**config.mk**
```make
export PLATFORM = asap7
export DESIGN_NAME = float_add_seq
export DESIGN_NICKNAME = d
export VERILOG_FILES = /design/src/rtl/float_pkg.sv /design/src/rtl/float_add_core.sv /design/src/rtl/float_add_seq.sv
export SDC_FILE = /design/constraint.sdc
export NUM_CORES = 1
export LEC_CHECK = 0
export BUFFER_PORTS_ARGS = -buffer_cell BUFx4_ASAP7_75t_R
export CORE_ASPECT_RATIO = 0.7
export CORE_UTILIZATION = 40
export CORNER = TC
export CTS_BUF_LIST = BUFx16f_ASAP7_75t_R
export DETAILED_ROUTE_END_ITERATION = 7
export GPL_ROUTABILITY_DRIVEN = 0
export PLACE_DENSITY_LB_ADDON = 0.25
export SLEW_MARGIN = 30
export SYNTH_ARGS = -nofsm -noshare
export SYNTH_HDL_FRONTEND = slang
export SYNTH_SLANG_ARGS = --single-unit
```
**constraint.sdc**
```tcl
# times in ps, capacitances in fF
create_clock -name clk -period 640 [get_ports clk]
set_input_delay 192 -clock clk [delete_from_list [all_inputs] [get_ports clk]]
set_output_delay 192 -clock clk [all_outputs]
set_load 1 [all_outputs]
```
**src/rtl/float_pkg.sv**
```systemverilog
// Shared types and helpers for the sequential mini-float adder.
package float_pkg;

    localparam int unsigned DEF_EXP_W = 3;
    localparam int unsigned DEF_MAN_W = 5;

    typedef enum logic [1:0] {
        IDLE,
        ALIGN,
        ADD,
        DONE
    } state_e;

    // Field extraction on a word of up to 32 bits; callers cast to the field width.
    function automatic logic [31:0] get_exp(input logic [31:0] word,
                                            input int unsigned man_w,
                                            input int unsigned exp_w);
        return (word >> man_w) & ((32'd1 << exp_w) - 32'd1);
    endfunction

    function automatic logic [31:0] get_man(input logic [31:0] word,
                                            input int unsigned man_w);
        return word & ((32'd1 << man_w) - 32'd1);
    endfunction

endpackage

```
**src/rtl/float_add_core.sv**
```systemverilog
// Combinational add stage: mantissa add, carry normalise, exponent saturate, flags.
module float_add_core #(
    parameter int unsigned EXP_W = 3,
    parameter int unsigned MAN_W = 5
) (
    input  logic [EXP_W-1:0]       e_l_i,
    input  logic [MAN_W-1:0]       m_l_i,
    input  logic [MAN_W-1:0]       m_s_i,
    input  logic                   sticky_i,
    output logic [EXP_W+MAN_W-1:0] res_c,
    output logic                   ovf_c,
    output logic                   inx_c
);

    logic [MAN_W:0]   sum;
    logic [EXP_W:0]   exp_n;
    logic [MAN_W-1:0] man_n;
    logic             sticky_n;

    always_comb begin
        sum      = {1'b0, m_l_i} + {1'b0, m_s_i};
        man_n    = sum[MAN_W-1:0];
        exp_n    = {1'b0, e_l_i};
        sticky_n = sticky_i;
        res_c    = '0;
        ovf_c    = 1'b0;
        inx_c    = 1'b0;

        if (sum[MAN_W]) begin
            man_n    = sum[MAN_W:1];
            exp_n    = exp_n + (EXP_W+1)'(1);
            sticky_n = sticky_i | sum[0];
        end

        // Exponent carried past the field: saturate to all ones.
        if (exp_n[EXP_W]) begin
            res_c = '1;
            ovf_c = 1'b1;
            inx_c = 1'b1;
        end else begin
            res_c = {exp_n[EXP_W-1:0], man_n};
            inx_c = sticky_n;
        end
    end

endmodule

```
**src/rtl/float_add_seq.sv**
```systemverilog
// Multi-cycle mini-float adder: one-bit-per-cycle alignment behind valid/ready handshakes.
module float_add_seq
    import float_pkg::*;
#(
    parameter int unsigned EXP_W = float_pkg::DEF_EXP_W,
    parameter int unsigned MAN_W = float_pkg::DEF_MAN_W
) (
    input  logic                   clk,
    input  logic                   rst,
    input  logic                   in_valid,
    output logic                   in_ready,
    input  logic [EXP_W+MAN_W-1:0] a_in,
    input  logic [EXP_W+MAN_W-1:0] b_in,
    output logic                   out_valid,
    input  logic                   out_ready,
    output logic [EXP_W+MAN_W-1:0] result,
    output logic                   overflow,
    output logic                   inexact
);

    localparam int unsigned W = EXP_W + MAN_W;

    state_e           state_q, state_d;
    logic [EXP_W-1:0] diff_q, diff_d;
    logic [EXP_W-1:0] e_l_q, e_l_d;
    logic [MAN_W-1:0] m_l_q, m_l_d;
    logic [MAN_W-1:0] m_s_q, m_s_d;
    logic             sticky_q, sticky_d;
    logic [W-1:0]     result_q, result_d;
    logic             overflow_q, overflow_d;
    logic             inexact_q, inexact_d;
    logic             out_valid_q, out_valid_d;

    logic [EXP_W-1:0] e_a, e_b, ld_e_l, ld_e_s, ld_diff;
    logic [MAN_W-1:0] m_a, m_b, ld_m_l, ld_m_s;
    logic             a_is_l;

    logic [W-1:0]     core_res;
    logic             core_ovf, core_inx;

    assign in_ready  = (state_q == IDLE) && !rst;
    assign out_valid = out_valid_q;
    assign result    = result_q;
    assign overflow  = overflow_q;
    assign inexact   = inexact_q;

    // Operand split and swap so L always holds the larger exponent (tie keeps A).
    always_comb begin
        e_a     = EXP_W'(get_exp(32'(a_in), MAN_W, EXP_W));
        e_b     = EXP_W'(get_exp(32'(b_in), MAN_W, EXP_W));
        m_a     = MAN_W'(get_man(32'(a_in), MAN_W));
        m_b     = MAN_W'(get_man(32'(b_in), MAN_W));
        a_is_l  = (e_a >= e_b);
        ld_e_l  = a_is_l ? e_a : e_b;
        ld_e_s  = a_is_l ? e_b : e_a;
        ld_m_l  = a_is_l ? m_a : m_b;
        ld_m_s  = a_is_l ? m_b : m_a;
        ld_diff = ld_e_l - ld_e_s;
    end

    float_add_core #(
        .EXP_W(EXP_W),
        .MAN_W(MAN_W)
    ) u_core (
        .e_l_i    (e_l_q),
        .m_l_i    (m_l_q),
        .m_s_i    (m_s_q),
        .sticky_i (sticky_q),
        .res_c    (core_res),
        .ovf_c    (core_ovf),
        .inx_c    (core_inx)
    );

    always_comb begin
        state_d     = state_q;
        diff_d      = diff_q;
        e_l_d       = e_l_q;
        m_l_d       = m_l_q;
        m_s_d       = m_s_q;
        sticky_d    = sticky_q;
        result_d    = result_q;
        overflow_d  = overflow_q;
        inexact_d   = inexact_q;
        out_valid_d = out_valid_q;

        case (state_q)
            IDLE: begin
                if (in_valid && in_ready) begin
                    e_l_d   = ld_e_l;
                    m_l_d   = ld_m_l;
                    state_d = ALIGN;
                    // Beyond MAN_W the whole small mantissa falls off; fold it into sticky.
                    if (32'(ld_diff) > 32'(MAN_W)) begin
                        m_s_d    = '0;
                        sticky_d = |ld_m_s;
                        diff_d   = '0;
                    end else begin
                        m_s_d    = ld_m_s;
                        sticky_d = 1'b0;
                        diff_d   = ld_diff;
                    end
                end
            end
            ALIGN: begin
                if (diff_q == '0) begin
                    state_d = ADD;
                end else begin
                    m_s_d    = m_s_q >> 1;
                    sticky_d = sticky_q | m_s_q[0];
                    diff_d   = diff_q - EXP_W'(1);
                end
            end
            ADD: begin
                result_d    = core_res;
                overflow_d  = core_ovf;
                inexact_d   = core_inx;
                out_valid_d = 1'b1;
                state_d     = DONE;
            end
            DONE: begin
                if (out_ready) begin
                    out_valid_d = 1'b0;
                    state_d     = IDLE;
                end
            end
            default: state_d = IDLE;
        endcase
    end

    always_ff @(posedge clk or posedge rst) begin
        if (rst) begin
            state_q     <= IDLE;
            diff_q      <= '0;
            e_l_q       <= '0;
            m_l_q       <= '0;
            m_s_q       <= '0;
            sticky_q    <= 1'b0;
            result_q    <= '0;
            overflow_q  <= 1'b0;
            inexact_q   <= 1'b0;
            out_valid_q <= 1'b0;
        end else begin
            state_q     <= state_d;
            diff_q      <= diff_d;
            e_l_q       <= e_l_d;
            m_l_q       <= m_l_d;
            m_s_q       <= m_s_d;
            sticky_q    <= sticky_d;
            result_q    <= result_d;
            overflow_q  <= overflow_d;
            inexact_q   <= inexact_d;
            out_valid_q <= out_valid_d;
        end
    end

endmodule

```
Yosys cells after proc, flatten, opt, wreduce, memory -nomap -nowiden

Index checks and enable logic that the tools add are counted.
Widths: inputs -> output; s select.

Input port bits: 20
Output and inout port bits: 12
Bits in registers: 30
Logic and storage cells: 65

Bitwise gates (word level): 2
$lt $le $gt $ge: 2
Reduce and logical (&&, ||, !) cells: 12
Add/subtract/negate cells: 4
Multiplexer cells: 28
Eq/ne operators: 7

Operators with widths:

| kind                | count |
|---|---|
| $mux 5              | 6 |
| $mux 3              | 5 |
| $pmux 5 s2          | 1 |
| $mux 8              | 1 |
| $pmux 2 s4          | 1 |
| $mux 1              | 7 |
| $add 5x5->6         | 1 |
| $mux 2              | 3 |
| $ne 2x2->1 const B  | 3 |
| $pmux 3 s2          | 1 |
| $reduce_and 3->1    | 2 |
| $reduce_or 5->1     | 1 |
| $add 3x1->4 const B | 1 |
| $eq 2x2->1 const B  | 2 |
| $mux 4              | 1 |
| $pmux 1 s2          | 2 |
| $reduce_and 2->1    | 2 |
| $reduce_bool 2->1   | 2 |
| $ge 3x3->1          | 1 |
| $gt 3x3->1 const B  | 1 |
| $logic_not 3->1     | 1 |
| $sub 3x1->3 const B | 1 |
| $sub 3x3->3         | 1 |
| $eq 2x1->1 const B  | 1 |
| 5 further kinds     | 7 |

Logic depth before layout (Yosys ltp)

Gate-level depths: netlist (run 1).

Depth in word-level cells: 7
Mapped depth: 9

Hierarchy

Synthesis (run 1) repeated with hierarchy kept, for this count alone.

Cell total of the unflattened synthesis: 271
Area, all modules: 35.823 um^2

Modules (own cells, without submodules):

| module         | times used | cells each | area an instance (um^2) |
|---|---|---|---|
| float_add_seq  | 1          | 219        | 29.874 |
| float_add_core | 1          | 52         | 5.949 |

Worst setup path before layout (run 1)

No wires, ideal clock.

Path type: input to output
Start point: in rst
End point: out in_ready
Stages: 3
Data arrival time: 346.1 ps
Buffers on the path: 1
Setup slack: 101.9 ps
Required time: 448.0 ps
Cells stage by stage: INVx1 > AND3x1 > BUFx3

Word-level cells in the longest chain between the ends: 2

RTL lines:

| item                             | RTL line            | source |
|---|---|---|
| start: declaration               | float_add_seq.sv:9  | `input logic rst,` |
| $logic_not 1->1 (no source line) | -                   |  |
| $logic_and 1x1->1                | float_add_seq.sv:41 | `assign in_ready = (state_q == IDLE) && !rst;` |
| end: declaration                 | float_add_seq.sv:11 | `output logic in_ready,` |

No other way between the ends.

Worst setup path in the final report (run 1)

Ends and elaborated chain as after synthesis.

==> out/qor.txt, run 1 <==
adder-cell share of the synthesized area: 2.26%
Die X: 12.3 um
YS warnings: 1
Iter 0 DRT Violations: 63
CTS tree: built
CP Cell Sequence: BUFx4 -> INVx1 -> AND3x1 -> BUFx4
CTS Buffer Depth: 2
vias in the first global route: 2003
Worst slew margin: 52.4%
number of max-cap violations: 0
crit-path max FO: 3
core area: 72.0 um^2
DRT antenna net count: 0
Slowest cell on crit path: AND3x1
Ports: 32
IO Port Bufs: 31
final hold vios: 0
register area share after synthesis: 38.4%
Cell Rows: 26
WP data required: 448 ps
CP max stage delay: 35 ps
crit path DAT: 293 ps
# diodes: 0
Final Max Slew Viols: 0
DR pass1 iterations: 3
CTS Buf Count: 5
Clk Latency, worst-skew pair: 40 ps
# hold bufs at CTS: 0
largest family of logic cells by synthesized area: compound AO/OA/AOI/OAI gates
xor/xnor share of the synthesized area: 2.16%
Vias/cell: 6.50
final setup TNS: 0 ps
DP HPWL: 436 um
Power Density: 11400 mW/mm^2
switching power: 0.150 mW
Synth top area share: 38.4%
most frequent cells in the layout: INVx1, BUFx4, DFFASRHQNx1, TIEHIx1, AO21x1
sequential share of power: 30.3%
Worst Setup End Kind: primary output
Distinct cells, synth: 34
number of synthesized register bits: 30
Worst Setup Path Type: in -> out
fmax: 2060 MHz
Netlist Area Pre-Place: 29.6 um^2
P&R area growth vs syn: 23.5%
share of cells above drive strength 1: 34.0%
logic gate share of total power: 50.6%
crit path launch type: primary input
Die ar.: 113 um^2
CP Buf/Inv Count: 3
Die H: 9.20 um
routed length on M4: 60 um
GRT overflow: 0
Hold Worst Slack: 56.8 ps
M2 Wirelength: 237 um
M3 WL: 241 um
# DRC: 0
compound-cell area share of the yosys netlist: 31.5%
Starting Density: 41.2%
GR Util All Layers: 6.39%
area leader, netlist: DFFASRHQNx1
post-layout min period: 485 ps
nets: 303
setup bufs post-CTS: 0
pin count of the biggest net entering global routing: 31
CTS Sinks: 30
first-pass GRT wire length: 942 um
Sw Share: 35.8%
Syn Inst Count: 221
Leak Pwr: 26.3 nW
most common cell after layout, fill and taps aside: INVx1
largest cells by area after synthesis: DFFASRHQNx1, OA211x2, AO21x1
clock power share: 19.1%
Int Pwr: 0.268 mW
simple-gate share of the synthesized area: 17.3%
Final Power: 0.417 mW
fin util: 50.8%
most used cell, CP: BUFx4
unrepaired setup endpoints after global routing: no
Setup violations, final: 0
H-tree depth: 2
cts repair resizes: 0
Mapped Avg Cell Area: 0.134 um^2
Worst VDD drop: 3.34 mV
clock-pin transition on the worst setup and hold timing paths: 10 ps
status: completed
WL final: 551 um
clk root buf: BUFx16f
via count: 2170
critical path's top delay family: buffers and inverters
skew final: 2.58 ps
WL per Instance: 1.65 um
worst-margin pin slew: 152 ps
HP Class: reg -> reg
period utilisation layout: 75.8%
## flip-flops by register name, indices dropped and copies added (netlist names)
| name | flops |
|---|---|
| diff_q | 3 |
| e_l_q | 3 |
| inexact | 1 |
| m_l_q | 5 |
| m_s_q | 5 |
| out_valid | 1 |
| overflow | 1 |
| result | 8 |
| state_q | 2 |
| sticky_q | 1 |
## logic make-up after synthesis
kind of cell	count (synthesis)
adders and majority gates	4
DFF	30
buffers and inverters	44
and+or+nand+nor	56
xor gates and xnor gates	4
AOI/OAI and AO/OA	82
other	1
## final cells by class
| cell class | instances | area, um^2 |
|---|---|---|
| clock buffers | 5 | 1.60 |
| clock inverters | 3 | 0.160 |
| fillers | 386 | 35.4 |
| inverters | 36 | 1.63 |
| multi-input cells | 146 | 15.8 |
| flip-flops and latches | 30 | 11.4 |
| well taps | 52 | 1.52 |
| tie cells | 30 | 1.31 |
| repair buffers | 32 | 3.25 |
## worst paths after layout
path | end | slack [ps] | start | cells past startpoint
max in group asynchronous | m_l_q[0] | 412 | rst | 3
max reg2reg | result[6] | 290 | m_s_q[0] | 8
min in group asynchronous | m_l_q[4] | 205 | rst | 3
max | in_ready | 155 | rst | 4
min | result[5] | 57 | result[5] | 1
min reg2reg | result[5] | 57 | result[5] | 1
## per-layer routing
| metal | vias to the layer above | track usage (%) | share of wire (%) |
|---|---|---|---|
| M1 | 864 | - | - |
| M2 | 1176 | 16.2 | 43 |
| M3 | 119 | 10.9 | 44 |
| M4 | 11 | 2.70 | 11 |
| M5 | 0 | 1.83 | 2.0 |
| M6 | 0 | 0 | 0 |
| M7 | - | 0 | 0 |
## power groups by stage
stage	Sequential, mW	Clock [mW]	Combinational, mW
6_report	0.126	0.0799	0.211
4_1_cts	0.127	0.0803	0.212
3_5_place_dp	0.128	0	0.212
5_1_grt	0.129	0.0826	0.223
2_1_floorplan	0.122	0	0.182
3_3_place_gp	0.127	0	0.210
## cells in the mapped netlist
cell	instances
DFFASRHQNx1	30
AO222x2	1
OR4x1	2
FAx1	2
OA21x2	15
NOR3x1	1
AOI21x1	10
XNOR2x2	4
OAI21x1	5
AO21x1	19
OR3x1	9
TIEHIx1	1
MAJx2	2
AND4x1	2
NAND2x1	15
INVx2	2
OR5x1	2
AND3x1	8
OA211x2	15
OR2x2	3
AND2x2	10
AO22x1	1
AOI22x1	4
NOR2x1	3
OA22x2	4
AND5x1	1
AO221x1	6
INVx1	33
BUFx2	3
INVx3	1
BUFx3	2
BUFx6f	3
AOI211x1	1
AO32x1	1
## per-stage QoR
step | instances | instance area [um^2] | worst slack (ps)
after floorplan | 250 | 30.9 | 102
after global placement | 326 | 34.8 | 157
after detailed placement | 326 | 34.8 | 156
after CTS | 334 | 36.6 | 155
after global routing | 334 | 36.6 | 151
final | 334 | 36.6 | 155
(Power assumes the default switching activity.)
==> inputs of run 2 (changes only) <==
--- a/config.mk
+++ b/config.mk
@@ -5,6 +5,7 @@
 export SDC_FILE = /design/constraint.sdc
 export NUM_CORES = 1
 export LEC_CHECK = 0
+export ABC_AREA = 1
 export BUFFER_PORTS_ARGS = -buffer_cell BUFx4_ASAP7_75t_R
 export CORE_ASPECT_RATIO = 0.7
 export CORE_UTILIZATION = 40
==> constraint.sdc (replaced) <==
# times in ps, capacitances in fF
create_clock -name clk -period 435 [get_ports clk]
set_input_delay 130.5 -clock clk [delete_from_list [all_inputs] [get_ports clk]]
set_output_delay 130.5 -clock clk [all_outputs]
set_load 1 [all_outputs]
==> run 2 against run 1 <==
Effect of this change: critical path depth rose by 9; sequential share of layout area fell by 2.4 points; largest power group unchanged; cell count rose by 9.9%.
==> out/qor.txt, run 2 <==
Netlist Area Pre-Place: 31.6 um^2 (+6.5%)
Final Power: 0.647 mW (+55%)
# DRC: 0 (unchanged)
Int Pwr: 0.393 mW (+47%)
Sw Share: 39.3% (+3.4 points)
fin area: 39.6 um^2 (+8.2%)
clock power share: 18.1% (-1.0 points)
CTS Sinks: 30 (unchanged)
CP max stage delay: 28 ps (-7 ps)
most used cell, CP: NOR2x1
number of flip-flops under the largest register name: 8 (unchanged)
cts repair resizes: 0 (unchanged)
Iter 0 DRT Violations: 12 (-81%)
CTS Buf Count: 5 (unchanged)
CP Buf/Inv Count: 4 (+1)
cell with the most instances after synthesis: INVx1
Worst Setup Path Type: in -> reg
Leak Pwr: 27.6 nW (+4.9%)
crit path DAT: 386 ps (+93 ps)
Synth top area share: 36.0% (-2.3 points)
Vias/cell: 6.08 (-6.3%)
critical path's top delay family: simple AND/OR/NAND/NOR gates
Die H: 9.43 um (+2.5%)
crit path launch type: primary input
Slowest cell on crit path: AND2x4
switching power: 0.254 mW (+70%)
clock-pin transition on the worst setup and hold timing paths: 10 ps (about the same)
Power Density: 16300 mW/mm^2 (+43%)
WL final: 588 um (+6.7%)
final setup TNS: 0 ps (unchanged)
M2 Wirelength: 273 um (+15%)
Die ar.: 119 um^2 (+5.2%)
Cell Rows: 27 (+3.8%)
worst-margin pin slew: 134 ps (-18.1 ps)
sequential share of power: 27.4% (-2.9 points)
CP Cell Sequence: BUFx4 -> INVx2 -> NOR2x1 -> INVx1 -> BUFx3 -> NAND2x1 -> NOR2x1 -> OAI21x1 -> AOI21x1 -> NOR2x1 -> AND2x4 -> OAI21x1 -> AOI21x1
Die X: 12.6 um (+2.7%)
DRT antenna net count: 0 (unchanged)
clk root buf: BUFx16f
GRT overflow: 0 (unchanged)
first-pass GRT wire length: 972 um (+3.2%)
via count: 2233 (+2.9%)
# diodes: 0 (unchanged)
number of max-cap violations: 0 (unchanged)
M3 WL: 260 um (+7.9%)
Worst Setup End Kind: flop
final hold vios: 0 (unchanged)
status: completed
H-tree depth: 2 (unchanged)
most common cell after layout, fill and taps aside: INVx1
setup bufs post-CTS: 0 (unchanged)
Post-synth ARST share: 100% (unchanged)
unrepaired setup endpoints after global routing: no
Hold Worst Slack: 56.9 ps (+0.114 ps)
YS warnings: 1 (unchanged)
top cells by count, synth: INVx1, DFFASRHQNx1, NOR2x1
Worst slew margin: 58.0% (+5.7 points)
GR Util All Layers: 6.39% (about the same)
CTS Buffer Depth: 2 (unchanged)
DP HPWL: 477 um (+9.3%)
placed inst area: 37.9 um^2 (+8.7%)
# hold bufs at CTS: 0 (unchanged)
largest cells by area after synthesis: DFFASRHQNx1, AOI21x1, OA21x2
vias in the first global route: 2142 (+6.9%)
post-layout min period: 368 ps
Clk Latency, worst-skew pair: 39 ps (about the same)
Top Layer Used: M5
crit-path max FO: 5 (+2)
Mapped Avg Cell Area: 0.130 um^2 (-3.1%)
pin count of the biggest net entering global routing: 31 (unchanged)
fmax: 2720 MHz
DR pass1 iterations: 3 (unchanged)
Starting Density: 40.9% (-0.24 points)
HP Class: reg -> reg
logic gate share of total power: 54.4% (+3.8 points)
area leader, netlist: DFFASRHQNx1
Distinct cells, synth: 32 (-5.9%)
nets: 335 (+11%)
register area share after synthesis: 36.0% (-2.3 points)
Syn Inst Count: 243 (+10%)
period utilisation layout: 84.6%
most frequent cells in the layout: INVx1, BUFx4, DFFASRHQNx1, TIEHIx1, NOR2x1
number of synthesized register bits: 30 (unchanged)
core area: 77.2 um^2 (+7.1%)
P&R area growth vs syn: 25.5%
share of cells above drive strength 1: 27.8% (-6.2 points)
Worst VDD drop: 6.83 mV (+100%)
CTS tree: built
routed length on M4: 32 um (-47%)
Ports: 32 (unchanged)
IO Port Bufs: 31 (unchanged)
Setup violations, final: 0 (unchanged)
WP data required: 453 ps (+5 ps)
skew final: 2.07 ps (-0.511 ps)
Final Max Slew Viols: 0 (unchanged)
ys flop type: DFFASRHQNx1
WL per Instance: 1.60 um (-2.9%)
-- run 2: cell count changes after synthesis, moves of 6 or more --
cell,change
OAI21x1,+10
OA211x2,-14
AND2x2,-6
INVx1,+11
NOR2x1,+19
AO221x1,-6
NAND2x1,+6
AOI21x1,+10
-- run 2: per-stage QoR --
step	setup slack (ps)	instances	util, %
4_1_cts	70.7	367	51.3
6_report	67.1	367	51.3
3_5_place_dp	27.9	360	49.1
2_1_floorplan	45.5	272	-
3_3_place_gp	28.0	360	49.1
5_1_grt	60.3	367	51.3
-- run 2: cell type report --
class | count | area (um^2)
Tie cell | 30 | 1.31
Multi-Input combinational cell | 161 | 17.6
Timing Repair Buffer | 39 | 3.92
Sequential cell | 30 | 11.4
Inverter | 46 | 2.10
Tap cell | 54 | 1.57
Clock inverter | 2 | 0.131
Clock buffer | 5 | 1.60
Fill cell | 402 | 37.5
-- run 2: final timing paths --
check,end,cells past startpoint,start,slack (ps)
worst min register to register,result[7],1,result[7],57
worst max-delay path,m_s_q[2],13,b_in[5],67
worst min-delay path,result[7],1,result[7],57
worst max register to register,inexact,9,m_s_q[0],79
max in group asynchronous,m_l_q[4],3,rst,275
min in group asynchronous,state_q[0],3,rst,132
-- run 2: layer usage --
layer | vias up | GRT usage, %
M1 | 889 | -
M2 | 1228 | 15.8
M3 | 90 | 11.5
M4 | 26 | 1.84
M5 | 0 | 2.14
M6 | 0 | 0
M7 | - | 0
-- run 2: worst register-to-register path, stage by stage (launching register included) --
cell,delay (ps)
DFFASRHQNx1,71
OR2x2,33
FAx1,30
INVx1,24
AO21x1,29
AOI22x1,22
AOI21x1,29
OR3x1,39
OA21x2,39
AOI21x1,19
-- run 2: power by group through the flow --
stage | Clock [mW] | Combinational [mW] | Sequential, mW
floorplan | 0 | 0.298 | 0.174
global placement | 0 | 0.352 | 0.178
detailed placement | 0 | 0.354 | 0.179
CTS | 0.119 | 0.355 | 0.178
global route | 0.121 | 0.371 | 0.180
finish | 0.117 | 0.352 | 0.178
-- run 2: cells by family (layout without fill, tap and decap cells) --
logic type	Yosys count	in the layout	synth area share (%)
xor gates and xnor gates	6	6	3.09
buffers and inverters	51	92	8.08
adders and majority gates	2	2	1.29
other	1	30	0.139
AOI/OAI and AO/OA	82	82	28.7
DFF	30	30	36.0
and+or+nand+nor	71	71	22.7
==> inputs of run 3 (changes only) <==
==> constraint.sdc (replaced) <==
# times in ps, capacitances in fF
create_clock -name clk -period 370 [get_ports clk]
set_input_delay 111 -clock clk [delete_from_list [all_inputs] [get_ports clk]]
set_output_delay 111 -clock clk [all_outputs]
set_load 1 [all_outputs]
==> run 3 against run 2 <==
Effect of this change: clock skew increased by 0.45 ps; setup slack got worse by 35 ps; critical path type is now reg -> reg; critical path depth decreased by 4; via count increased by 2.1%; wire length increased by 2.0%; die area unchanged; count of clock-buffer cells in the layout unchanged; sequential share of layout area decreased by 0.94 points; flip-flop and latch count unchanged.
==> out/qor.txt, run 3 (synthesis gave the netlist of run 2 again) <==
Clk Latency, worst-skew pair: 40 ps (about the same)
Worst Setup End Kind: flop
WL per Instance: 1.57 um (-2.2%)
clk root buf: BUFx16f
most common cell after layout, fill and taps aside: INVx1
Worst slew margin: 68.7% (+11 points)
Worst Setup Path Type: reg -> reg
number of flip-flops under the largest register name: 8 (unchanged)
unrepaired setup endpoints after global routing: no
GRT overflow: 0 (unchanged)
WP data required: 389 ps (-64 ps)
crit path DAT: 357 ps (-29 ps)
Slowest cell on crit path: DFFASRHQNx1
DR pass1 iterations: 2 (-1)
nets: 350 (+4.5%)
CP max stage delay: 64 ps (+37 ps)
final setup TNS: 0 ps (unchanged)
Die ar.: 119 um^2 (unchanged)
Starting Density: 40.9% (unchanged)
pin count of the biggest net entering global routing: 31 (unchanged)
cts repair resizes: 0 (unchanged)
Worst VDD drop: 7.53 mV (+10%)
# DRC: 0 (unchanged)
core area: 77.2 um^2 (unchanged)
M3 WL: 276 um (+6.2%)
GR Util All Layers: 6.60% (+0.22 points)
skew final: 2.53 ps (+0.455 ps)
period utilisation layout: 91.3%
CTS Sinks: 30 (unchanged)
CP Buf/Inv Count: 1 (-3)
DRT antenna net count: 0 (unchanged)
fmax: 2960 MHz
critical path's top delay family: compound AO/OA/AOI/OAI gates
Vias/cell: 5.95 (-2.2%)
# hold bufs at CTS: 0 (unchanged)
crit-path max FO: 7 (+2)
Final Max Slew Viols: 0 (unchanged)
Die H: 9.43 um (unchanged)
worst setup margin: 32.2 ps (-34.8 ps)
HP Class: reg -> reg
WL final: 600 um (+2.0%)
setup bufs post-CTS: 0 (unchanged)
M2 Wirelength: 269 um (-1.5%)
crit path launch type: flop
post-layout min period: 338 ps
routed length on M4: 32 um (unchanged)
Top Layer Used: M5
final hold vios: 0 (unchanged)
first-pass GRT wire length: 1.00 mm (+3.1%)
Die X: 12.6 um (unchanged)
# diodes: 0 (unchanged)
Leak Pwr: 29.3 nW (+6.1%)
H-tree depth: 2 (unchanged)
most used cell, CP: AOI21x1
P&R area growth vs syn: 29.7%
most frequent cells in the layout: INVx1, BUFx4, DFFASRHQNx1, TIEHIx1, BUFx3
number of max-cap violations: 0 (unchanged)
CTS Buffer Depth: 2 (unchanged)
Setup violations, final: 0 (unchanged)
Cell Rows: 27 (unchanged)
CTS Buf Count: 5 (unchanged)
Power Density: 19000 mW/mm^2 (+17%)
share of cells above drive strength 1: 31.3% (+3.5 points)
status: completed
vias in the first global route: 2178 (+1.7%)
CP Cell Sequence: OR2x2 -> FAx1 -> INVx1 -> AO21x1 -> AOI22x1 -> AOI21x1 -> OR3x1 -> OA21x2 -> AOI21x1
CTS tree: built
Ports: 32 (unchanged)
clock-pin transition on the worst setup and hold timing paths: 9 ps (about the same)
Iter 0 DRT Violations: 24 (+12)
worst-margin pin slew: 100 ps (-34.1 ps)
IO Port Bufs: 31 (unchanged)
DP HPWL: 499 um (+4.5%)
via count: 2280 (+2.1%)
Post-Place Setup Slack: 4.16 ps (-23.7 ps)
-- run 3: cell types whose count changed in the layout (fill, tap and decap cells not counted), sizes merged --
cell	previous run	this run
BUF	44	59
INV	48	49
-- run 3: final cells by class --
cell class | count | area (um^2)
Clock buffer | 5 | 1.60
Clock inverter | 3 | 0.204
Tap cell | 54 | 1.57
Timing Repair Buffer | 54 | 5.18
Multi-Input combinational cell | 161 | 17.6
Tie cell | 30 | 1.31
Inverter | 46 | 2.11
Sequential cell | 30 | 11.4
Fill cell | 428 | 36.2
-- run 3: through the flow --
stage                     hold WS [ps]  cell area (um^2)  power, mW  util (%)  cells
after floorplan                   54.8              32.9      0.554         -    272
after global placement            56.5              39.1      0.639      50.7    375
after detailed placement          56.9              39.1      0.642      50.7    375
after CTS                         56.7              41.0      0.784      53.1    383
after global routing              60.1              41.0      0.812      53.1    383
final                             56.4              41.0      0.780      53.1    383
-- run 3: metal layers --
| metal | vias to the layer above | track usage (%) |
|---|---|---|
| M6 | 0 | 0 |
| M5 | 0 | 2.21 |
| M1 | 920 | - |
| M4 | 26 | 2.07 |
| M7 | - | 0 |
| M2 | 1259 | 15.8 |
| M3 | 75 | 12.2 |
-- run 3: power by group --
part | internal (mW) | leakage (nW) | switching [mW]
Combinational | 0.211 | 21.2 | 0.219
Clock | 0.0957 | 2.76 | 0.0462
Sequential | 0.168 | 5.34 | 0.0394
Total | 0.475 | 29.3 | 0.305
-- run 3: path summary, 6_finish.rpt --
kind,cells after the start,slack [ps],end,from
max,9,32,inexact,m_l_q[0]
min,1,56,result[7],result[7]
max reg2reg,9,32,inexact,m_l_q[0]
min reg2reg,1,56,result[7],result[7]
max in group asynchronous,3,227,e_l_q[1],rst
min in group asynchronous,3,110,diff_q[1],rst
